`config.mk`:
```
export PLATFORM = asap7
export DESIGN_NAME = counter_nb_mod
export DESIGN_NICKNAME = d
export VERILOG_FILES = /design/src/rtl/counter_nb_mod.sv
export SDC_FILE = /design/constraint.sdc
export NUM_CORES = 1
export LEC_CHECK = 0
export BUFFER_PORTS_ARGS = -buffer_cell BUFx2_ASAP7_75t_R
export CORE_MARGIN = 2
export CORE_UTILIZATION = 57
export CORNER = TC
export CTS_CLUSTER_SIZE = 14
export DETAILED_ROUTE_END_ITERATION = 8
export GPL_TIMING_DRIVEN = 1
export PLACE_DENSITY = 0.81
export SETUP_SLACK_MARGIN = 2.0
export SLEW_MARGIN = 5
export SYNTH_ARGS = -nofsm -noshare
export SYNTH_HDL_FRONTEND = slang
export SYNTH_SLANG_ARGS = --single-unit
```
`constraint.sdc`:
```
# times in ps, capacitances in fF
create_clock -name CLK -period 410 [get_ports CLK]
set_clock_uncertainty 10 [all_clocks]
set_input_delay 82 -clock CLK [delete_from_list [all_inputs] [get_ports CLK]]
set_output_delay 82 -clock CLK [all_outputs]
set_load 0.5 [all_outputs]
```
`src/rtl/counter_nb_mod.sv`:
```
// counter_nb_mod: parametrised synchronous up/down counter with step modes,
// a programmable modulo limit, an explicit hold mode and a selectable
// disable policy.
//
// Parameters
//   WIDTH            counter width in bits (2..32)
//   STEP             increment/decrement used by the step modes (1..2^WIDTH-1)
//   CLEAR_ON_DISABLE 1: ENABLE=0 clears Q/RCO/LOAD; 0: ENABLE=0 holds Q and
//                    drives RCO=LOAD=0
//
// Ports
//   CLK     in   1      rising-edge clock
//   RESET   in   1      synchronous active-high reset, overrides everything
//   ENABLE  in   1      counter enable, active high
//   MODO    in   3      mode select
//   D       in   WIDTH  parallel load value
//   LIMIT   in   WIDTH  terminal value for the modulo modes
//   Q       out  WIDTH  registered count
//   RCO     out  1      registered wrap flag (carry/borrow), one cycle per wrap
//   LOAD    out  1      registered, high the cycle after a load edge
module counter_nb_mod #(
  parameter int WIDTH            = 8,
  parameter int STEP             = 3,
  parameter bit CLEAR_ON_DISABLE = 1'b1
) (
  input  logic             CLK,
  input  logic             RESET,
  input  logic             ENABLE,
  input  logic [2:0]       MODO,
  input  logic [WIDTH-1:0] D,
  input  logic [WIDTH-1:0] LIMIT,
  output logic [WIDTH-1:0] Q,
  output logic             RCO,
  output logic             LOAD
);

  localparam logic [2:0] MODE_UP1   = 3'b000;
  localparam logic [2:0] MODE_DN1   = 3'b001;
  localparam logic [2:0] MODE_UPS   = 3'b010;
  localparam logic [2:0] MODE_DNS   = 3'b011;
  localparam logic [2:0] MODE_LOAD  = 3'b100;
  localparam logic [2:0] MODE_HOLD  = 3'b101;
  localparam logic [2:0] MODE_MODUP = 3'b110;
  localparam logic [2:0] MODE_MODDN = 3'b111;

  localparam logic [WIDTH:0] ONE_EXT  = (WIDTH+1)'(1);
  localparam logic [WIDTH:0] STEP_EXT = (WIDTH+1)'(STEP);

  // The arithmetic runs one bit wider than Q; the extra bit is the
  // carry (up) or borrow (down) that becomes RCO.
  logic [WIDTH:0] q_ext;
  logic [WIDTH:0] sum_up1;
  logic [WIDTH:0] sum_dn1;
  logic [WIDTH:0] sum_ups;
  logic [WIDTH:0] sum_dns;

  logic [WIDTH-1:0] q_next;
  logic             rco_next;
  logic             load_next;

  assign q_ext   = {1'b0, Q};
  assign sum_up1 = q_ext + ONE_EXT;
  assign sum_dn1 = q_ext - ONE_EXT;
  assign sum_ups = q_ext + STEP_EXT;
  assign sum_dns = q_ext - STEP_EXT;

  always_comb begin
    q_next    = Q;
    rco_next  = 1'b0;
    load_next = 1'b0;
    case (MODO)
      MODE_UP1: {rco_next, q_next} = sum_up1;
      MODE_DN1: {rco_next, q_next} = sum_dn1;
      MODE_UPS: {rco_next, q_next} = sum_ups;
      MODE_DNS: {rco_next, q_next} = sum_dns;
      MODE_LOAD: begin
        q_next    = D;
        load_next = 1'b1;
      end
      MODE_HOLD: q_next = Q;
      MODE_MODUP: begin
        // >= rather than == so a count already beyond LIMIT wraps at once.
        if (Q >= LIMIT) begin
          q_next   = '0;
          rco_next = 1'b1;
        end else begin
          q_next = sum_up1[WIDTH-1:0];
        end
      end
      MODE_MODDN: begin
        if ((Q == '0) || (Q > LIMIT)) begin
          q_next   = LIMIT;
          rco_next = 1'b1;
        end else begin
          q_next = sum_dn1[WIDTH-1:0];
        end
      end
      default: q_next = Q;
    endcase
  end

  // Register stage: priority RESET > ENABLE > MODO
  always_ff @(posedge CLK) begin
    if (RESET) begin
      Q    <= '0;
      RCO  <= 1'b0;
      LOAD <= 1'b0;
    end else if (!ENABLE) begin
      if (CLEAR_ON_DISABLE) begin
        Q <= '0;
      end
      RCO  <= 1'b0;
      LOAD <= 1'b0;
    end else begin
      Q    <= q_next;
      RCO  <= rco_next;
      LOAD <= load_next;
    end
  end

endmodule

```
Word level (Yosys, flattened, before mapping). Index checks and enable logic that the tools add are counted.

Flip-flop bits (word level): 10. Logic and storage cells: 28. Bits of input ports: 22. Output and inout port bits: 10.

Order comparisons: 2. Multiplexer cells: 7. Bitwise logic cells: 1. Add/sub/neg operators: 4. Equality and inequality tests: 7. Reduce and logical (&&, ||, !) cells: 4.

Operators with widths (number): case mux 8 bit (7 select lines) (1); two-way mux 8 bit (2); equality test 3 bit, second input constant (4); adder 8 x 1 -> 9 bit, second input constant (1); adder 8 x 2 -> 9 bit, second input constant (1); subtractor 8 x 1 -> 9 bit, second input constant (1); subtractor 8 x 2 -> 9 bit, second input constant (1); greater-or-equal comparator 8 bit (1); > comparator 8 bit (1); logical NOT 8 bit (1); equality test 3 x 2 -> 1 bit, second input constant (2); case mux 1 bit (6 select lines) (1); equality test 3 x 1 -> 1 bit, second input constant (1); logical NOT 3 bit (1); two-way mux 1 bit (3); OR reduction 2 bit (1); logical OR 1 bit (1); inverter 1 bit (1).

Logic depth before layout (Yosys ltp). Gate-level depths: netlist of the first run.

Depth in word-level cells: 4. Depth in mapped cells: 7.

Worst setup path after synthesis of the first run. Ideal clock, no wire load.

Kind: input -> register. Start point: in LIMIT[7]. End point: reg Q[3]. Stages: 6. Path buffers: 0. Required time: 393.2 ps. Arrival time: 311.9 ps. Setup time: 6.8 ps. Setup slack: 81.3 ps. Cell sequence: XNOR2x2 -> OR5x1 -> OR3x2 -> OA21x2 -> AO221x1 -> OA211x2.

Longest elaborated chain between the ends: 4.

Ends and longest elaborated chain: from (decl) (RTL line 31) `input logic [WIDTH-1:0] LIMIT,`; > comparator 8 bit (RTL line 91) `if ((Q == '0) || (Q > LIMIT)) begin`; logical OR 1 bit (RTL line 91); two-way mux 8 bit (RTL line 91); case mux 8 bit (7 select lines) * (RTL line 71) `case (MODO)`; to (signal assigned) (RTL line 115) `Q <= q_next;`; to (decl) (RTL line 32) `output logic [WIDTH-1:0] Q,`.

Every way passes the cells marked *; elsewhere a longest branch is shown, timed or not. A chain may end at the register's enable or synchronous reset.

Final worst setup path of the first run.
Start point: reg Q[0]. End point: reg Q[6].

Longest elaborated chain between the ends: 4.

Ends and longest elaborated chain (RTL line): > comparator 8 bit / logical NOT 8 bit (equally long branches) (91); logical OR 1 bit (91); two-way mux 8 bit (91); case mux 8 bit (7 select lines) * (71).

Marked as above.

==> impl_metrics.py, run 1 <==
metrics = {
    "clock_network": {
        "postCtsSetupRepairBufs": 0,
        "cts_root_buffer": "BUFx2",
        "cts_sinks": 10,
        "clock_path_buffers": 2,
        "clk_latency_ps": 40,
        "cts_hold_buf": 0,
        "htreeDepth": 1,
        "cts_buffers": 3,
        "cts_resized": 0,
        "cts_tree": "done",
        "clk_pin_slew_ps": 19,
    },
    "die": {
        "die_h_um": 10.76,
        "die-area_sq_um": 115.8,
        "fp-row-count": 24,
        "core-area_sq_um": 43.39,
        "die_x_um": 10.76,
        "io_pins": 32,
        "initial_core_util_pct": 60.05,
    },
    "synth": {
        "synthFlopType": "DFFHQNx1",
        "synth_seq_cells": 10,
        "yosysTopAreaCellShare_pct": 11.19,
        "synthCells": 235,
        "synthMostInstantiatedCell": "INVx1",
        "ys_seq_area_share_pct": 11.19,
        "synth_top_area_cell": "DFFHQNx1",
        "yosys_warnings": 1,
        "netlist_area_sq_um": 26.05,
        "syn_avg_cell_area_sq_um": 0.1109,
        "synth_common_cells": "INVx1, AND2x2, AND3x1, AO21x1, XNOR2x2",
        "netlist-cell-type-count": 36,
        "synth.net_count": 257,
        "synth_area_leaders": "DFFHQNx1, XNOR2x2, AO221x1, AND2x2, OA211x2",
        "postSynth.asyncResetShare_pct": 0,
    },
    "timing": {
        "fin_crit_ps": 342.8,
        "final_hold_viol_count": 0,
        "tightest_slew_ps": 93.84,
        "fmax_mhz": 2918,
        "setup_tns_ps": 0,
        "finalSetupViolations": 0,
        "slew_headroom_pct": 70.67,
        "final_max_slew_viol_count": 0,
        "rsz0062_at_grt": "false",
        "period_share_pct": 83.60,
        "fin_hold_ws_ps": 68.78,
    },
    "setup_path": {
        "path_buf_inv": 1,
        "critical_path_required_ps": 428,
        "path_cells": "BUFx3, OR4x1, OR3x1, XNOR2x2, AND2x2, OR3x1, OA31x2",
        "path_class": "reg2reg",
        "critPathLaunchType": "flop",
        "r2r_start": "Q[0]",
        "end_kind": "flop",
        "crit_family": "simple AND/OR/NAND/NOR gates",
        "cpPeakStageDelay_ps": 80,
        "crit_arrival_ps": 361,
        "r2r_cells": 7,
        "crit_slowest_cell": "DFFHQNx1",
        "reg2reg_setup_slack_ps": 67,
        "cp_max_fo": 9,
        "timing.rr.end": "Q[6]",
        "path_common_cell": "OR3x1",
    },
    "global_routing": {
        "groute.usage.overall_pct": 6.899,
        "grt_overflow": 0,
        "grt_start_max_net_pins": 16,
        "grt_pass1_vias": 2144,
        "grt_first_pass_wirelength_um": 1043,
    },
    "layout": {
        "drive_gt1_share_pct": 43.61,
        "diodes": 0,
        "seqCellArea_sq_um": 2.916,
        "nFillCells": 249,
        "finalNonFillerCells": 314,
        "multi_input_area_sq_um": 21.13,
        "nets": 290,
        "syn2layout_area_growth_pct": 14.22,
    },
    "status": {
        "status": "finished clean",
    },
    "power": {
        "p_per_area_nw_per_um2": 4921,
        "p_leak_uw": 0.02527,
        "finalPower_uw": 146.4,
        "peakVddDrop_mv": 1.042,
    },
    "routing": {
        "drt_wl_total_um": 654,
        "drc": 0,
        "dr.pass1.iters": 4,
        "dr.max_layer_used": "M5",
        "avgRoutedWirePerCell_um": 2.083,
        "drt-initial-drc-count": 101,
        "viasPerCell": 7.911,
        "wl_m2_um": 233,
        "ant_nets": 0,
        "vias": 2484,
        "m3_length_um": 303,
        "m4_wirelength_um": 87,
    },
    "placed_design": {
        "dp_hpwl_um": 515.8,
        "dp.cells": 311,
        "place_congestion": 0.5469,
        "portBuffers": 31,
    },
    "min_path": {
        "min_path_cells": 3,
        "whs_endpoint": "Q[2]",
        "hp-start": "ENABLE",
        "hold_class": "in2reg",
    },
    "run": {
        "drv_cap": 0,
    },
}
flip-flops by register name, summed over array words and instances, names as in the netlist:
signal / cells
Q: 8
RCO: 1
LOAD: 1
routing by layer:
metal / vias up / GRT usage (%)
M4: 23 / 1.744
M2: 1290 / 15.97
M7: - / 0
M5: 0 / 2.418
M1: 936 / -
M6: 0 / 0
M3: 235 / 13.25
worst reg2reg max path: stages, from the launching register on:
cell,delay (ps)
DFFHQNx1,80
BUFx3,38
OR4x1,58
OR3x1,46
XNOR2x2,34
AND2x2,20
OR3x1,17
OA31x2,28
final cells by class:
cell class | instances | area share [%]
Clock buffer | 3 | 0.7349
Inverter | 22 | 3.234
Multi-Input combinational cell | 190 | 70.99
Sequential cell | 10 | 9.799
Tap cell | 48 | 4.704
Timing Repair Buffer | 41 | 10.53
per-stage QoR:
step / util, % / instance area, sq um / setup slack, ps
2_1_floorplan: - / 26.05 / 81.33
3_3_place_gp: 68.08 / 29.54 / 51.91
3_5_place_dp: 68.08 / 29.54 / 48.30
4_1_cts: 68.58 / 29.76 / 72.47
5_1_grt: 68.58 / 29.76 / 63.37
6_report: 68.58 / 29.76 / 67.24
worst max-delay path by stage:
stage	start	to	slack, ps	depth (start not counted)
2_1_floorplan	LIMIT[7]	Q[3]	81	6
5_1_grt	Q[0]	Q[7]	63	6
3_3_place_gp	LIMIT[7]	Q[7]	52	7
4_1_cts	Q[0]	Q[7]	72	6
3_5_place_dp	LIMIT[7]	Q[3]	48	7
6_report	Q[0]	Q[6]	67	7
report_power, final:
part	internal, uW	total (uW)	leakage (uW)	switching (uW)
registers	31.9	34.8	0.00223	2.94
clock network	7.53	17.1	0.000205	9.61
logic	47.5	94.5	0.0228	46.9
cells in the final DEF, fill, tap and decap left out, types with 3 or more instances in the layout:
cell type	n
AND2x2	21
AND3x1	16
AND4x1	7
AO21x1	16
AO221x1	13
AO22x1	4
AOI21x1	7
BUFx2	34
BUFx3	10
DFFHQNx1	10
INVx1	22
MAJx2	3
NAND2x1	9
NOR2x1	10
OA211x2	15
OA21x2	7
OAI21x1	4
OR2x2	3
OR3x1	13
OR4x1	7
XNOR2x2	16
cell families (layout without fill, tap and decap cells):
kind of cell               count (synthesis)  in the layout  share of synthesized area, %
buffers and inverters                     35             66                         7.722
DFF                                       10             10                         11.19
adders and majority gates                  3              3                         1.511
and+or+nand+nor                           93             93                         33.07
xor gates and xnor gates                  18             18                         11.19
AOI/OAI and AO/OA                         76             76                         35.31
No activity file was read; power rests on OpenSTA's default activity.
==> run 2: changes to the inputs <==
--- a/config.mk
+++ b/config.mk
@@ -5,14 +5,15 @@
 export SDC_FILE = /design/constraint.sdc
 export NUM_CORES = 1
 export LEC_CHECK = 0
+export ABC_AREA = 1
 export BUFFER_PORTS_ARGS = -buffer_cell BUFx2_ASAP7_75t_R
 export CORE_MARGIN = 2
-export CORE_UTILIZATION = 57
+export CORE_UTILIZATION = 53
 export CORNER = TC
 export CTS_CLUSTER_SIZE = 14
 export DETAILED_ROUTE_END_ITERATION = 8
 export GPL_TIMING_DRIVEN = 1
-export PLACE_DENSITY = 0.81
+export PLACE_DENSITY = 0.79
 export SETUP_SLACK_MARGIN = 2.0
 export SLEW_MARGIN = 5
 export SYNTH_ARGS = -nofsm -noshare
==> constraint.sdc (replaced) <==
# times in ps, capacitances in fF
create_clock -name CLK -period 290 [get_ports CLK]
set_clock_uncertainty 10 [all_clocks]
set_input_delay 58 -clock CLK [delete_from_list [all_inputs] [get_ports CLK]]
set_output_delay 58 -clock CLK [all_outputs]
set_load 0.5 [all_outputs]
==> run 2 against run 1 <==
Via count fell by 0.48%. Routed wire length is 1.2% lower. Core utilization grew 2.5 points. Critical path type unchanged.
==> impl_metrics.py, run 2 <==
metrics = {
    "synth": {
        "synth_seq_cells": 10,
        "synthFlopType": "DFFHQNx1",
        "postSynth.asyncResetShare_pct": 0,
        "ys_seq_area_share_pct": 9.785,
        "yosys_warnings": 1,
        "synth_common_cells": "NAND2x1, INVx1, AOI21x1, NOR2x1",
        "netlist-cell-type-count": 26,
        "yosysTopAreaCellShare_pct": 13.31,
        "synth_area_leaders": "AOI21x1, NAND2x1, DFFHQNx1, NOR2x1, OAI21x1",
        "syn_avg_cell_area_sq_um": 0.1064,
        "synthCells": 280,
        "synth.net_count": 302,
        "synthMostInstantiatedCell": "NAND2x1",
        "synth_top_area_cell": "AOI21x1",
        "netlist_area_sq_um": 29.80,
    },
    "die": {
        "die_x_um": 11.50,
        "fp-row-count": 27,
        "die_h_um": 11.50,
        "io_pins": 32,
        "die-area_sq_um": 132.2,
        "core-area_sq_um": 53.93,
        "initial_core_util_pct": 55.26,
    },
    "clock_network": {
        "cts_tree": "done",
        "cts_root_buffer": "BUFx2",
        "htreeDepth": 1,
        "cts_hold_buf": 0,
        "clk_latency_ps": 40,
        "cts_buffers": 3,
        "clk_pin_slew_ps": 21,
        "cts_sinks": 10,
        "clock_path_buffers": 2,
    },
    "routing": {
        "drt-initial-drc-count": 16,
        "avgRoutedWirePerCell_um": 1.557,
        "dr.pass1.iters": 2,
        "viasPerCell": 5.957,
        "ant_nets": 0,
        "drc": 0,
        "vias": 2472,
        "drt_wl_total_um": 646,
    },
    "timing": {
        "period_share_pct": 98.27,
        "fmax_mhz": 3509,
        "setup_tns_ps": 0,
        "final_hold_viol_count": 0,
        "finalSetupViolations": 0,
        "tightest_slew_ps": 76.46,
        "final_max_slew_viol_count": 0,
        "slew_headroom_pct": 76.11,
        "rsz0062_at_grt": "true",
        "setup_slack_ps": 5.025,
        "fin_crit_ps": 285.0,
        "fin_hold_ws_ps": 26.12,
    },
    "setup_path": {
        "cp_max_fo": 9,
        "crit_slowest_cell": "DFFHQNx1",
        "path_common_cell": "NAND2x1",
        "cpPeakStageDelay_ps": 55,
        "crit_arrival_ps": 303,
        "critical_path_required_ps": 308,
        "critPathLaunchType": "flop",
        "path_cells": "BUFx6f, NOR2x2, NAND2x2, INVx1, NAND2x1, NOR2x1, AND2x2, XOR2x2, OAI21x1, NAND2x1, AOI21x1",
        "end_kind": "flop",
        "path_class": "reg2reg",
    },
    "layout": {
        "drive_gt1_share_pct": 39.34,
        "syn2layout_area_growth_pct": 28.62,
        "diodes": 0,
        "final_cell_mix": "BUFx3, NAND2x1, INVx1, AOI21x1, BUFx2",
        "top_regs": "Q x8, LOAD x1, RCO x1",
        "finalNonFillerCells": 415,
        "regMostFlops": "Q",
        "largest_reg_flops": 8,
        "nets": 384,
        "final_common_cell": "BUFx3",
        "nFillCells": 315,
    },
    "min_path": {
        "hold_class": "in2reg",
    },
    "power": {
        "peakVddDrop_mv": 1.474,
        "finalPower_uw": 251.3,
        "p_per_area_nw_per_um2": 6557,
        "p_leak_uw": 0.03511,
    },
    "placed_design": {
        "portBuffers": 31,
        "dp_hpwl_um": 572.3,
        "dp_slack_ps": -12.39,
        "dp.cells": 400,
        "place_congestion": 0.5279,
    },
    "global_routing": {
        "grt_pass1_vias": 2363,
        "grt_first_pass_wirelength_um": 1061,
        "grt_overflow": 0,
        "grt_start_max_net_pins": 10,
        "groute.usage.overall_pct": 5.867,
    },
    "status": {
        "status": "finished clean",
    },
    "run": {
        "drv_cap": 0,
    },
}
-- run 2: cell types whose count changed after synthesis, moves of 14 or more --
cell / before / now
OAI21x1: 4 / 24
NOR2x1: 10 / 32
AND2x2: 21 / 7
AOI21x1: 7 / 34
OA211x2: 15 / 0
NAND2x1: 9 / 39
INVx1: 22 / 37
-- run 2: worst max-delay path, delay by kind of cell (launching register included) --
family | cells | cell delay (ps)
simple gates | 6 | 112
compound gates | 2 | 25
flops | 1 | 55
xor+xnor | 1 | 27
buf+inv | 2 | 39
-- run 2: power by group --
| group | internal [uW] | switching [uW] |
|---|---|---|
| sequential | 44.3 | 2.07 |
| clock | 16.9 | 14.7 |
| combinational | 80.4 | 93.0 |
| total | 142 | 110 |
-- run 2: area by class of cell --
class / instances / area, sq um / area share, %
clock buffer: 4 / 0.3353 / 0.8749
inverter: 42 / 1.968 / 5.135
multi-input combinational: 217 / 23.82 / 62.15
sequential: 10 / 2.916 / 7.607
tap: 54 / 1.575 / 4.108
timing repair buffer: 88 / 7.713 / 20.12
-- run 2: routing by layer --
layer | wire, um | part of all wire [%] | track usage [%]
M6 | 0 | 0 | 0
M2 | 241 | 37 | 12.98
M3 | 331 | 51 | 12.34
M7 | 0 | 0 | 0
M4 | 48 | 7.4 | 1.009
M5 | 25 | 3.9 | 1.891
-- run 2: worst paths after layout --
| check | start | to | slack [ps] | depth (start not counted) |
|---|---|---|---|---|
| worst max-delay path | Q[1] | Q[7] | 5 | 11 |
| worst min-delay path | ENABLE | LOAD | 26 | 2 |
| worst min register to register | Q[0] | Q[0] | 79 | 3 |
| worst max register to register | Q[1] | Q[7] | 5 | 11 |
-- run 2: stage by stage --
| step | utilization, % | cell area, sq um |
|---|---|---|
| after global routing | 71.07 | 38.33 |
| after CTS | 69.23 | 37.34 |
| after floorplan | - | 29.85 |
| final | 71.07 | 38.33 |
| after detailed placement | 67.80 | 36.57 |
| after global placement | 67.80 | 36.57 |
-- run 2: cell families after synthesis --
| logic type | after synthesis | share of synthesized area [%] |
|---|---|---|
| AOI/OAI and AO/OA | 86 | 31.12 |
| and+or+nand+nor | 110 | 36.30 |
| buffers and inverters | 53 | 11.35 |
| DFF | 10 | 9.785 |
| xor gates and xnor gates | 21 | 11.45 |
-- run 2: what timing repair did --
action                                  CTS  global route
gates resized for setup                   0             6
gates cloned                              0             0
pin swaps                                 5             9
setup buffers                             5             6
endpoints found under the setup margin    7             9
==> run 3: changes to the inputs <==
--- a/config.mk
+++ b/config.mk
@@ -5,15 +5,15 @@
 export SDC_FILE = /design/constraint.sdc
 export NUM_CORES = 1
 export LEC_CHECK = 0
-export ABC_AREA = 1
+export ABC_AREA = 0
 export BUFFER_PORTS_ARGS = -buffer_cell BUFx2_ASAP7_75t_R
 export CORE_MARGIN = 2
-export CORE_UTILIZATION = 53
+export CORE_UTILIZATION = 52
 export CORNER = TC
 export CTS_CLUSTER_SIZE = 14
 export DETAILED_ROUTE_END_ITERATION = 8
 export GPL_TIMING_DRIVEN = 1
-export PLACE_DENSITY = 0.79
+export PLACE_DENSITY = 0.78
 export SETUP_SLACK_MARGIN = 2.0
 export SLEW_MARGIN = 5
 export SYNTH_ARGS = -nofsm -noshare
==> run 3 against run 2 <==
Register-to-register slack got worse by 27 ps. First-iteration DRC count grew to 5.3 times the previous value. Highest routed layer unchanged. Largest cell class unchanged. Core utilization rose by 3.4 points. Final cell count decreased by 11%. The flow now finishes with violations (setup timing). Power shrank 4.1%. Via count increased by 8.1%. Fmax fell by 8.6%.
==> impl_metrics.py, run 3 (same netlist as run 1, synthesis figures left out) <==
metrics = {
    "clock_network": {
        "cts_buffers": 3,
        "clk_pin_slew_ps": 20,
        "cts_sinks": 10,
        "cts_tree": "done",
        "cts_root_buffer": "BUFx2",
        "htreeDepth": 1,
        "clock_path_buffers": 2,
        "clk_latency_ps": 40,
    },
    "die": {
        "core-area_sq_um": 47.39,
        "die-area_sq_um": 122.7,
        "initial_core_util_pct": 54.98,
        "die_h_um": 11.08,
        "io_pins": 32,
        "fp-row-count": 25,
        "die_x_um": 11.08,
    },
    "layout": {
        "regMostFlops": "Q",
        "final_common_cell": "BUFx3",
        "syn2layout_area_growth_pct": 35.54,
        "diodes": 0,
        "top_regs": "Q x8, LOAD x1, RCO x1",
        "nFillCells": 262,
        "largest_reg_flops": 8,
        "final_cell_mix": "BUFx3, BUFx2, AND2x2",
        "finalNonFillerCells": 370,
        "final_cell_area_sq_um": 35.31,
        "nets": 344,
        "drive_gt1_share_pct": 54.37,
    },
    "setup_path": {
        "end_kind": "flop",
        "critical_path_required_ps": 315,
        "path_class": "reg2reg",
        "path_cells": "AND2x2, OR5x1, OR3x2, OA21x2, AO221x1, OA211x2",
        "cpPeakStageDelay_ps": 66,
        "crit_slowest_cell": "DFFHQNx1",
        "crit_arrival_ps": 337,
        "critPathLaunchType": "flop",
        "cp_max_fo": 5,
    },
    "timing": {
        "tightest_slew_ps": 79.17,
        "fin_crit_ps": 311.6,
        "period_share_pct": 107.5,
        "finalSetupViolations": 9,
        "fin_hold_ws_ps": 44.90,
        "final_max_slew_viol_count": 0,
        "fmax_mhz": 3209,
        "final_hold_viol_count": 0,
        "slew_headroom_pct": 75.26,
        "setup_slack_ps": -21.62,
        "rsz0062_at_grt": "true",
    },
    "global_routing": {
        "grt_start_max_net_pins": 13,
        "grt_overflow": 0,
        "groute.usage.overall_pct": 6.822,
        "grt_first_pass_wirelength_um": 1127,
        "grt_pass1_vias": 2360,
    },
    "routing": {
        "avgRoutedWirePerCell_um": 1.935,
        "viasPerCell": 7.224,
        "m4_wirelength_um": 78,
        "dr.pass1.iters": 2,
        "drt-initial-drc-count": 84,
        "vias": 2673,
        "drc": 0,
        "ant_nets": 0,
        "wl_m2_um": 259,
        "m3_length_um": 357,
        "drt_wl_total_um": 716,
    },
    "min_path": {
        "hold_class": "in2reg",
    },
    "power": {
        "peakVddDrop_mv": 1.465,
        "p_leak_uw": 0.03455,
        "pwr-share-seq_pct": 20.0,
        "p_int_uw": 149.4,
        "power_frac_comb_pct": 69.7,
        "p_per_area_nw_per_um2": 6826,
        "p_sw_uw": 91.62,
        "switching_share_pct": 38.01,
        "p_clk_share_pct": 10.3,
    },
    "run": {
        "drv_cap": 0,
    },
    "placed_design": {
        "portBuffers": 31,
        "dpl_cell_area_sq_um": 34.03,
        "dp_hpwl_um": 582.3,
        "dp.cells": 358,
        "place_congestion": 0.5866,
    },
    "status": {
        "failed_checks": "setup timing",
        "status": "finished, violations left",
    },
}
run 3: cell count changes in the layout (fill, tap and decap cells not counted), sizes merged, moves of 14 or more:
cell,previous run,this run
XOR2,16,0
AOI21,34,7
OAI21,24,4
OA211,0,15
NOR2,35,10
INV,42,22
AND2,7,21
NAND2,45,9
run 3: layout make-up:
cell class                 count  area (sq um)  area share, %
clock buffer                   3        0.2187         0.6193
multi-input combinational    190         21.30          60.32
sequential                    10         2.916          8.258
tap                           50         1.458          4.129
timing repair buffer          95         8.413          23.82
inverter                      22         1.006          2.849
run 3: per-layer routing:
metal	up-vias	track usage (%)	share of wire [%]
M7	-	0	0
M6	0	0	0
M5	0	1.576	2.9
M4	21	1.076	11
M3	193	14.60	50
M2	1416	15.31	36
M1	1043	-	-
run 3: worst max-delay path, delay by kind of cell (launching register included):
kind             cells  cell delay [ps]
flip-flops           1               66
AO/OA/AOI/OAI        3               97
AND/OR/NAND/NOR      3              134
run 3: worst paths after layout:
path                            startpoint   end  slack (ps)  cells after the start
worst max register to register        Q[5]  Q[3]         -22                      6
worst min register to register        Q[6]  Q[6]          99                      3
worst min-delay path                ENABLE  Q[2]          45                      3
worst max-delay path                  Q[5]  Q[3]         -22                      6
run 3: power groups by stage:
| stage | Clock, uW | Sequential (uW) | Combinational (uW) |
|---|---|---|---|
| 4_1_cts | 24.2 | 48.4 | 161 |
| 6_report | 24.8 | 48.3 | 168 |
| 3_3_place_gp | 0 | 49.8 | 158 |
| 2_1_floorplan | 0 | 48.8 | 113 |
| 5_1_grt | 26.0 | 48.5 | 174 |
| 3_5_place_dp | 0 | 49.9 | 159 |
run 3: stage by stage:
| stage | total power, uW | util [%] | TNS [ps] | setup WS [ps] |
|---|---|---|---|---|
| 6_report | 241.0 | 74.52 | -146.4 | -21.62 |
| 5_1_grt | 248.7 | 74.52 | -203.7 | -27.05 |
| 4_1_cts | 233.7 | 73.02 | -129.4 | -20.54 |
| 3_5_place_dp | 208.9 | 71.82 | -271.2 | -38.57 |
| 3_3_place_gp | 207.5 | 71.82 | -254.7 | -35.88 |
| 2_1_floorplan | 162.3 | - | -58.92 | -16.97 |
run 3: what timing repair did:
action | 4_1_cts | 5_1_grt
hold buffers | 0 | 0
endpoints found under the setup margin | 10 | 12
resized for setup | 2 | 4
setup buffers | 3 | 6
pin swaps | 21 | 13
